<file path="config.mk">
export PLATFORM = ihp-sg13g2
export DESIGN_NAME = result_bcd_converter
export DESIGN_NICKNAME = d
export VERILOG_FILES = /design/src/rtl/calc_pkg.sv /design/src/rtl/bcd_digit_adj.sv /design/src/rtl/result_bcd_converter.sv
export SDC_FILE = /design/constraint.sdc
export NUM_CORES = 1
export LEC_CHECK = 0
export ABC_AREA = 1
export ABC_CLOCK_PERIOD_IN_PS = 1200
export BUFFER_PORTS_ARGS = -buffer_cell sg13g2_buf_4
export CAP_MARGIN = 0
export CORE_MARGIN = 25
export CORE_UTILIZATION = 47
export DETAILED_ROUTE_END_ITERATION = 10
export GPL_ROUTABILITY_DRIVEN = 0
export GPL_TIMING_DRIVEN = 0
export PLACE_DENSITY = 0.73
export SYNTH_ARGS = -nofsm -noshare
export SYNTH_HDL_FRONTEND = slang
export SYNTH_HIERARCHICAL = 1
export SYNTH_SLANG_ARGS = --single-unit
</file>
<file path="constraint.sdc">
create_clock -name clk -period 1.2 [get_ports clk]
set_clock_uncertainty 0.1 [all_clocks]
set_input_delay 0.24 -clock clk [delete_from_list [all_inputs] [get_ports clk]]
set_output_delay 0.24 -clock clk [all_outputs]
set_load 0.05 [all_outputs]
</file>
<file path="src/rtl/calc_pkg.sv">
// rtl/calc_pkg.sv - shared types, constants and sizing helper for the calculator datapath
package calc_pkg;

   typedef enum logic [1:0] {IDLE, SHIFT, DONE} state_e;

   localparam int BCD_DIGIT_W = 4;

   // Decimal digits needed for a WIDTH-bit unsigned value: ceil(width * log10(2)).
   function automatic int min_digits(input int width);
      longint scaled;
      scaled = longint'(width) * 64'sd30103 + 64'sd99999;
      return int'(scaled / 64'sd100000);
   endfunction

endpackage

</file>
<file path="src/rtl/bcd_digit_adj.sv">
// rtl/bcd_digit_adj.sv - double-dabble digit correction: add 3 when the digit is 5 or more
module bcd_digit_adj
   import calc_pkg::*;
(
   input  logic [BCD_DIGIT_W-1:0] digit_i,
   output logic [BCD_DIGIT_W-1:0] digit_o
);

   assign digit_o = (digit_i >= BCD_DIGIT_W'(5)) ? digit_i + BCD_DIGIT_W'(3) : digit_i;

endmodule

</file>
<file path="src/rtl/result_bcd_converter.sv">
// rtl/result_bcd_converter.sv - sequential binary-to-BCD converter, one shift per clock
module result_bcd_converter
   import calc_pkg::*;
#(
   parameter int WIDTH  = 8,
   parameter int DIGITS = 3
) (
   input  logic                          clk,
   input  logic                          rst,
   input  logic                          in_valid,
   output logic                          in_ready,
   input  logic [WIDTH-1:0]              value,
   input  logic                          signed_mode,
   input  logic                          ovr_in,
   output logic                          out_valid,
   output logic [BCD_DIGIT_W*DIGITS-1:0] bcd,
   output logic                          neg,
   output logic                          err
);

   localparam int CNT_W = $clog2(WIDTH + 1);
   localparam int BCD_W = BCD_DIGIT_W * DIGITS;

   if (DIGITS < min_digits(WIDTH)) begin : g_digits_check
      $error("result_bcd_converter: DIGITS too small for WIDTH");
   end

   state_e               state_q;
   logic [CNT_W-1:0]     cnt_q;
   logic [WIDTH-1:0]     mag_q;
   logic [BCD_W-1:0]     scratch_q;
   logic                 neg_r_q;
   logic                 err_r_q;
   logic [BCD_W-1:0]     bcd_q;
   logic                 neg_q;
   logic                 err_q;
   logic                 out_valid_q;

   logic                 neg_in_d;
   logic [WIDTH-1:0]     mag_in_d;
   logic [BCD_W-1:0]     scratch_adj_d;
   logic [BCD_W+WIDTH-1:0] shift_d;

   assign neg_in_d = signed_mode & value[WIDTH-1];
   // Two's-complement negate; the most negative value maps onto its own magnitude.
   assign mag_in_d = neg_in_d ? (~value + WIDTH'(1)) : value;

   for (genvar i = 0; i < DIGITS; i++) begin : g_adj
      bcd_digit_adj u_adj (
         .digit_i (scratch_q[i*BCD_DIGIT_W +: BCD_DIGIT_W]),
         .digit_o (scratch_adj_d[i*BCD_DIGIT_W +: BCD_DIGIT_W])
      );
   end

   assign shift_d = {scratch_adj_d, mag_q} << 1;

   always_ff @(posedge clk) begin
      if (rst) begin
         state_q     <= IDLE;
         cnt_q       <= '0;
         mag_q       <= '0;
         scratch_q   <= '0;
         neg_r_q     <= 1'b0;
         err_r_q     <= 1'b0;
         bcd_q       <= '0;
         neg_q       <= 1'b0;
         err_q       <= 1'b0;
         out_valid_q <= 1'b0;
      end else begin
         out_valid_q <= 1'b0;
         case (state_q)
            IDLE: begin
               if (in_valid) begin
                  mag_q     <= mag_in_d;
                  neg_r_q   <= neg_in_d;
                  err_r_q   <= ovr_in;
                  scratch_q <= '0;
                  cnt_q     <= CNT_W'(WIDTH);
                  state_q   <= SHIFT;
               end
            end
            SHIFT: begin
               scratch_q <= shift_d[BCD_W+WIDTH-1:WIDTH];
               mag_q     <= shift_d[WIDTH-1:0];
               cnt_q     <= cnt_q - CNT_W'(1);
               if (cnt_q == CNT_W'(1)) begin
                  state_q <= DONE;
               end
            end
            DONE: begin
               bcd_q       <= scratch_q;
               neg_q       <= neg_r_q;
               err_q       <= err_r_q;
               out_valid_q <= 1'b1;
               state_q     <= IDLE;
            end
            default: state_q <= IDLE;
         endcase
      end
   end

   // Held low during reset so upstream never sees a ready it cannot use.
   assign in_ready  = (state_q == IDLE) && !rst;
   assign out_valid = out_valid_q;
   assign bcd       = bcd_q;
   assign neg       = neg_q;
   assign err       = err_q;

endmodule

</file>
==> results_dict.tcl, run 1 <==
set metrics [dict create \
    hpwlAfterDp_um 5910 \
    rrSetupSlack_ps 60 \
    hold_class "in2reg" \
    wl_um 7580 \
    crit_family "buffers and inverters" \
    setup_viol 0 \
    numCtsBuffers 9 \
    r2r-end "bcd[10]$_SDFFE_PP0P_" \
    fin_crit_ps 1140 \
    cp_num_buf_inv 5 \
    syn_area_um2 4040 \
    fin_crit_sh_pct 94.7 \
    syn_area_per_cell_um2 15.5 \
    run_status "finished clean" \
    ir_drop_v 0.00438 \
    grt_pass1_vias 1866 \
    cpPeakStageDelay_ps 210 \
    clkLatencyLatePin_ps 230 \
    via_count 1923 \
    ant_nets 0 \
    startpoint_type "flip-flop" \
    hold_slack_ps 91.2 \
    drive_gt1_share_pct 22.0 \
    wl_metal2_um 4440 \
    cts.clk_slew.worst_paths_ps 40 \
    hold-path-cell-count 2 \
    finalNonFillerCells 364 \
    syn_inst 260 \
    cts_tree "built" \
    critical_path_arrival_ps 1140 \
    fp.dieH_um 143 \
    initial_core_util_pct 48.3 \
    dieArea_um2 20400 \
    slowest_stage "dfrbpq_2" \
    clock_sinks 43 \
    ctsHoldBuffers 0 \
    core_um2 8360 \
    antenna_found_initial 0 \
    ff2ff_path_depth 8 \
    gr-total-overflow 0 \
    fin_nets 374 \
    dieWidth_um 143 \
    gr-usage-all-layers_pct 5.35 \
    clk_path_buf_depth 2 \
    routed-wl-metal3_um 3030 \
    taps 0 \
    drv_fanout 0 \
    leakage_nw 228 \
    maxCapViolCount 0 \
    routedWlPerCell_um 20.8 \
    path_class "reg2reg" \
    antenna_cells 0 \
    hold_viol_final 0 \
    slew_violations 0 \
    remaining_drc_errors 0 \
    worst_setup_path_end_kind "flip-flop" \
    timing.rr.start "state_q[0]$_SDFFE_PP0P_" \
    ys.warnings.count 6 \
    dr.first_iter.drc_count 83 \
    cts_root_buffer "buf_4" \
    fin_util_pct 61.8 \
    dp.cells 342 \
    metal4_length_um 118 \
    cp_common_cell "buf_2" \
    grt_max_degree 9 \
    crit_fanout 8 \
    worstHoldStart "rst" \
    crit_chain "buf_1 -> nor2_1 -> buf_2 -> buf_4 -> buf_2 -> buf_8 -> o21ai_1 -> a21oi_1" \
    drt_pass1_iterations 4 \
    grt_pass1_wl_um 12000 \
    worst_slew_pin_slew_ps 204 \
    rows 24 \
    fmax_mhz 880 \
    htreeDepth 3 \
    portBuffers 27 \
    io_pins 29 \
    max_slew_margin_pct 91.8 \
    p_per_area_nw_per_um2 669 \
    syn_to_final_growth_pct 28.1 \
    hold-path-endpoint "cnt_q[3]$_SDFFE_PP0P_" \
    drt-vias-per-instance 5.28 \
    critical_path_required_ps 1200 \
]
-- cell usage in the layout, fill, tap and decap left out --
master,count
nand2b_1,2
buf_2,6
dfrbpq_1,41
nand3_1,9
xnor2_1,7
nor2_2,3
nor2b_1,4
nand2_2,10
o21ai_1,27
a21o_1,4
nor3_1,2
dfrbpq_2,2
and3_1,1
a21oi_1,37
nor2_1,18
inv_1,35
a22oi_1,13
nand4_1,1
inv_4,5
tiehi,43
nand3b_1,1
buf_8,7
nor3_2,2
buf_4,41
inv_2,4
buf_1,14
xor2_1,1
nand2_1,24
-- metrics by stage --
stage	cell area [um^2]	total power (W)	setup TNS (ps)	setup WS (ps)
6_report	5170	0.00346	0	63.0
4_1_cts	5080	0.00343	0	8.58
3_3_place_gp	4730	0.00273	0	31.2
5_1_grt	5170	0.00360	-3.74	-2.39
3_5_place_dp	4830	0.00277	-6080	-298
2_1_floorplan	4340	0.00256	0	41.2
-- per-layer routing --
metal | GRT usage (%) | part of all wire, %
Metal2 | 14.9 | 59
Metal4 | 0 | 1.6
Metal3 | 7.41 | 40
Metal5 | 0 | 0
-- state kept, by name, indices dropped and copies added (netlist names) --
| register | cells |
|---|---|
| err | 1 |
| state_q | 2 |
| neg | 1 |
| bcd | 12 |
| scratch_q | 12 |
| err_r_q | 1 |
| mag_q | 8 |
| out_valid | 1 |
| neg_r_q | 1 |
| cnt_q | 4 |
-- where the power goes --
group          total (W)  internal [W]  switching (W)
Sequential       0.00216       0.00211      0.0000513
Clock           0.000615      0.000288       0.000327
Combinational   0.000680      0.000294       0.000386
Total            0.00346       0.00269       0.000764
-- final cells by class --
type | instances | area (um^2)
plain buffers | 11 | 134
tie cells | 43 | 312
clock buffers | 9 | 131
inverters | 39 | 247
repair buffers | 48 | 651
multi-input cells | 166 | 1560
flip-flops and latches | 43 | 2110
fillers | 450 | 3190
clock inverters | 5 | 27.2
-- timing repair --
item / CTS / global route
endpoints found under the setup margin: 33 / 30
pin swaps: 1 / 1
gates resized for setup: 18 / 11
setup buffers: 4 / 4
-- worst max-delay path by stage --
stage                            start                        end  cells past startpoint
6_report       state_q[0]$_SDFFE_PP0P_       bcd[10]$_SDFFE_PP0P_                      8
5_1_grt        state_q[0]$_SDFFE_PP0P_      mag_q[2]$_SDFFE_PP0P_                     10
4_1_cts        state_q[0]$_SDFFE_PP0P_  scratch_q[4]$_SDFFE_PP0P_                      8
3_5_place_dp   state_q[0]$_SDFFE_PP0P_  scratch_q[4]$_SDFFE_PP0P_                      8
3_3_place_gp                  value[0]      mag_q[7]$_SDFFE_PP0P_                      6
2_1_floorplan                      rst                   in_ready                      2
(Power assumes the default switching activity.)
==> run 2: changes to the inputs <==
Settings changed: CTS_CLUSTER_DIAMETER set to 80, SETUP_SLACK_MARGIN set to 0.1, SLEW_MARGIN set to 20.
==> run 2 against run 1 <==
Against the previous run: wire length rose by 0.12%; highest routed layer unchanged; critical path depth up 2; global-route usage about the same; hold slack better by 7.8 ps; first-iteration DRC count is 48% higher; largest power group unchanged.
==> results_dict.tcl, run 2 (synthesis gave the netlist of run 1 again) <==
set metrics [dict create \
    drt_pass1_iterations 4 \
    hold_class "in2reg" \
    clk_path_buf_depth 2 \
    p_per_area_nw_per_um2 663 \
    gr-total-overflow 0 \
    ant_nets 0 \
    core_um2 8360 \
    final_cell_mix "tiehi, dfrbpq_1, buf_4" \
    numCtsBuffers 9 \
    finalNonFillerCells 373 \
    initial_core_util_pct 48.3 \
    fmax_mhz 898 \
    fin_nets 383 \
    dieWidth_um 143 \
    htreeDepth 3 \
    critical_path_required_ps 1210 \
    fin_area_um2 5390 \
    hpwlAfterDp_um 5620 \
    path_class "reg2reg" \
    dp.cells 342 \
    slew_violations 0 \
    drt-vias-per-instance 5.11 \
    routedWlPerCell_um 20.4 \
    tns_ps 0 \
    clock_sinks 43 \
    cts_root_buffer "buf_4" \
    total_power_w 0.00357 \
    setup_viol 0 \
    remaining_drc_errors 0 \
    hold_viol_final 0 \
    gr-usage-all-layers_pct 5.34 \
    syn_to_final_growth_pct 33.7 \
    crit_fanout 8 \
    via_count 1906 \
    dr.first_iter.drc_count 123 \
    cts.clk_slew.worst_paths_ps 40 \
    ctsHoldBuffers 0 \
    place_ws_ps -291 \
    clkLatencyLatePin_ps 230 \
    antenna_cells 0 \
    fp.dieH_um 143 \
    taps 0 \
    grt_pass1_wl_um 11900 \
    grt_max_degree 9 \
    fin_crit_sh_pct 92.8 \
    leakage_nw 223 \
    critical_path_arrival_ps 1120 \
    fin_ws_ps 85.8 \
    cts_tree "built" \
    run_status "finished clean" \
    io_pins 29 \
    layout_commonest_cell "tiehi" \
    fin_crit_ps 1110 \
    placed_cell_area_um2 4830 \
    worst_slew_pin_slew_ps 191 \
    drive_gt1_share_pct 22.8 \
    grt_pass1_vias 1945 \
    worst_setup_path_end_kind "flip-flop" \
    dieArea_um2 20400 \
    drv_fanout 0 \
    startpoint_type "flip-flop" \
    portBuffers 27 \
    max_slew_margin_pct 92.4 \
    ir_drop_v 0.00478 \
    wl_um 7590 \
    rsz0062_at_grt "true" \
    maxCapViolCount 0 \
    antenna_found_initial 0 \
    rows 24 \
]
## run 2: cell types whose count changed in the layout (fill, tap and decap cells not counted), moves of 2 or more
cell	change
buf_1	+6
buf_16	+2
buf_4	-4
buf_8	+6
## run 2: layer usage
layer / part of all wire (%) / vias up / GRT usage [%] / wire length (um)
Metal1: - / 1070 / - / -
Metal2: 58 / 815 / 14.6 / 4420
Metal3: 40 / 21 / 7.62 / 3060
Metal4: 1.4 / 0 / 0 / 109
Metal5: 0 / - / 0 / 0
## run 2: worst max-delay path, cell delays in order, from the launching register on
cell and delay (ps):
dfrbpq_2 200, inv_2 30, nor2_2 140, inv_4 50, buf_8 80, nand2_2 40, inv_4 40, buf_8 80
buf_16 70, a22oi_1 90, nor2_1 60
## run 2: layout make-up
cell class,instances,area (um^2)
Fill cell,427,2970
Sequential cell,43,2110
Multi-Input combinational cell,166,1570
Timing Repair Buffer,57,827
Tie cell,43,312
Inverter,39,252
Buffer,11,167
Clock buffer,9,131
Clock inverter,5,27.2
## run 2: worst paths after layout
path,depth (start not counted),slack (ps),endpoint,startpoint
hold reg to reg,2,190,neg$_SDFFE_PP0P_,neg_r_q$_SDFFE_PP0P_
setup / recovery,10,90,scratch_q[9]$_SDFFE_PP0P_,state_q[0]$_SDFFE_PP0P_
setup reg to reg,10,90,scratch_q[9]$_SDFFE_PP0P_,state_q[0]$_SDFFE_PP0P_
hold / removal,2,100,cnt_q[1]$_SDFFE_PP0P_,rst
## run 2: power by group
| group | switching (W) | internal, W |
|---|---|---|
| Sequential | 0.0000505 | 0.00211 |
| Clock | 0.000326 | 0.000288 |
| Combinational | 0.000412 | 0.000385 |
| Total | 0.000789 | 0.00278 |
## run 2: repair_timing
action                                  CTS  global route
endpoints found under the setup margin   38            36
endpoints found under the hold margin     0             0
cloned                                    0             0
pin swaps                                 1             6
resized for setup                        32            10
setup buffers                             9             8
## run 2: metrics by stage
step,hold slack [ps],utilization [%]
after floorplan,161,-
after global placement,179,56.7
after detailed placement,180,57.8
after CTS,91.4,62.5
after global routing,74.2,64.5
final,99.0,64.5
==> run 3: changes to the inputs <==
Settings changed: ABC_CLOCK_PERIOD_IN_PS 1200 to 1000, PLACE_DENSITY 0.73 to 0.76.
Clock period 1.2 ns to 1 ns, I/O delays scaled along.
==> run 3 against run 2 <==
Against the previous run: critical endpoint is now bcd[10]$_SDFFE_PP0P_; total power grew 27%; non-clock buffer count grew 9; hold slack lost 25 ps; highest routed layer unchanged; register-to-register slack lost 180 ps; the run now ends with setup timing unresolved; cell area grew 7.9%; sequential share of layout area shrank 2.8 points; largest power group unchanged; core utilization grew 5.1 points.
==> results_dict.tcl, run 3 (synthesis gave the netlist of run 1 again) <==
set metrics [dict create \
    io_pins 29 \
    layout_commonest_cell "tiehi" \
    gr-usage-all-layers_pct 5.75 \
    worst_slew_pin_slew_ps 237 \
    initial_core_util_pct 48.3 \
    hold_class "in2reg" \
    startpoint_type "flip-flop" \
    clkLatencyLatePin_ps 230 \
    critical_path_required_ps 1000 \
    cts.clk_slew.worst_paths_ps 40 \
    hold-path-cell-count 2 \
    dieWidth_um 143 \
    setup_viol 41 \
    wl_um 8280 \
    crit_fanout 8 \
    taps 0 \
    violations "setup timing" \
    slew_violations 0 \
    total_power_w 0.00453 \
    run_status "finished with violations" \
    hpwlAfterDp_um 5990 \
    fin_util_pct 69.6 \
    antenna_cells 0 \
    core_um2 8360 \
    grt_max_degree 9 \
    clock_sinks 43 \
    fillers 363 \
    fp.dieH_um 143 \
    fin_ws_ps -96.1 \
    cpPeakStageDelay_ps 200 \
    numCtsBuffers 9 \
    ff2ff_path_depth 9 \
    ir_drop_v 0.00744 \
    rows 24 \
    p_per_area_nw_per_um2 778 \
    fin_crit_sh_pct 110 \
    critical_path_arrival_ps 1100 \
    fin_crit_ps 1100 \
    max_slew_margin_pct 90.5 \
    path_class "reg2reg" \
    leakage_nw 215 \
    dr.first_iter.drc_count 223 \
    gr-total-overflow 0 \
    portBuffers 27 \
    maxCapViolCount 0 \
    dieArea_um2 20400 \
    ant_nets 0 \
    antenna_found_initial 0 \
    slowest_stage "dfrbpq_2" \
    worst_setup_path_end_kind "flip-flop" \
    fmax_mhz 912 \
    clk_path_buf_depth 2 \
    syn_to_final_growth_pct 44.2 \
    crit_chain "buf_2 -> buf_1 -> nor2_1 -> buf_2 -> buf_8 -> buf_8 -> buf_8 -> o21ai_1 -> a21oi_1" \
    crit_family "buffers and inverters" \
    cts_tree "built" \
    hold_viol_final 0 \
    remaining_drc_errors 0 \
    grt_pass1_vias 2063 \
    grt_pass1_wl_um 13000 \
    drive_gt1_share_pct 31.4 \
    rsz0062_at_grt "true" \
    drt-vias-per-instance 5.34 \
    hold_slack_ps 74.4 \
    fin_nets 392 \
    cp_num_buf_inv 6 \
    final_cell_mix "tiehi, dfrbpq_1, inv_1" \
    path_depth 9 \
    via_count 2040 \
    cts_root_buffer "buf_4" \
    drv_fanout 0 \
    cp_common_cell "buf_8" \
    routedWlPerCell_um 21.7 \
    drt_pass1_iterations 4 \
    htreeDepth 3 \
]
## run 3: cell types whose count changed in the layout (fill, tap and decap cells not counted), sizes merged
cell	previous run	this run
buf	77	86
## run 3: routing by layer
metal	wire length, um	GRT usage (%)
Metal5	0	0
Metal4	324	0
Metal3	3140	8.10
Metal2	4820	15.8
## run 3: metrics by stage
step / setup WS (ps) / TNS, ps / instances / instance area, um^2
6_report: -96.1 / -2120 / 382 / 5820
5_1_grt: -153 / -4060 / 382 / 5820
4_1_cts: -76.7 / -1420 / 378 / 5670
3_5_place_dp: -490 / -12770 / 342 / 4910
3_3_place_gp: -127 / -1240 / 329 / 4810
2_1_floorplan: 48.0 / 0 / 302 / 4420
## run 3: worst paths after layout
path,slack (ps),to,startpoint
setup / recovery,-100,bcd[10]$_SDFFE_PP0P_,state_q[0]$_SDFFE_PP0P_
hold reg to reg,200,neg$_SDFFE_PP0P_,neg_r_q$_SDFFE_PP0P_
hold / removal,70,mag_q[1]$_SDFFE_PP0P_,rst
setup reg to reg,-100,bcd[10]$_SDFFE_PP0P_,state_q[0]$_SDFFE_PP0P_
## run 3: area by class of cell
type,instances,area (um^2),share of cell area [%]
clock buffers,9,131,2.25
repair buffers,66,1090,18.6
tie cells,43,312,5.36
inverters,39,263,4.52
clock inverters,5,27.2,0.468
flip-flops and latches,43,2110,36.3
multi-input cells,166,1660,28.5
plain buffers,11,227,3.90
## run 3: repair_timing
item	4_1_cts	5_1_grt
hold buffers	0	0
setup endpoints to repair	43	51
pin swaps	10	2
setup buffers	22	4
resized for setup	59	20
## run 3: power by group
group	internal (W)	switching, W	total [W]
clock	0.000346	0.000390	0.000736
sequential	0.00254	0.0000755	0.00261
combinational	0.000623	0.000559	0.00118
total	0.00350	0.00102	0.00453
## run 3: worst reg2reg max path, stage by stage (launching register included)
cell and delay (ps):
dfrbpq_2 200, buf_2 80, buf_1 70, nor2_1 70, buf_2 100, buf_8 80, buf_8 70, buf_8 80
o21ai_1 60, a21oi_1 70
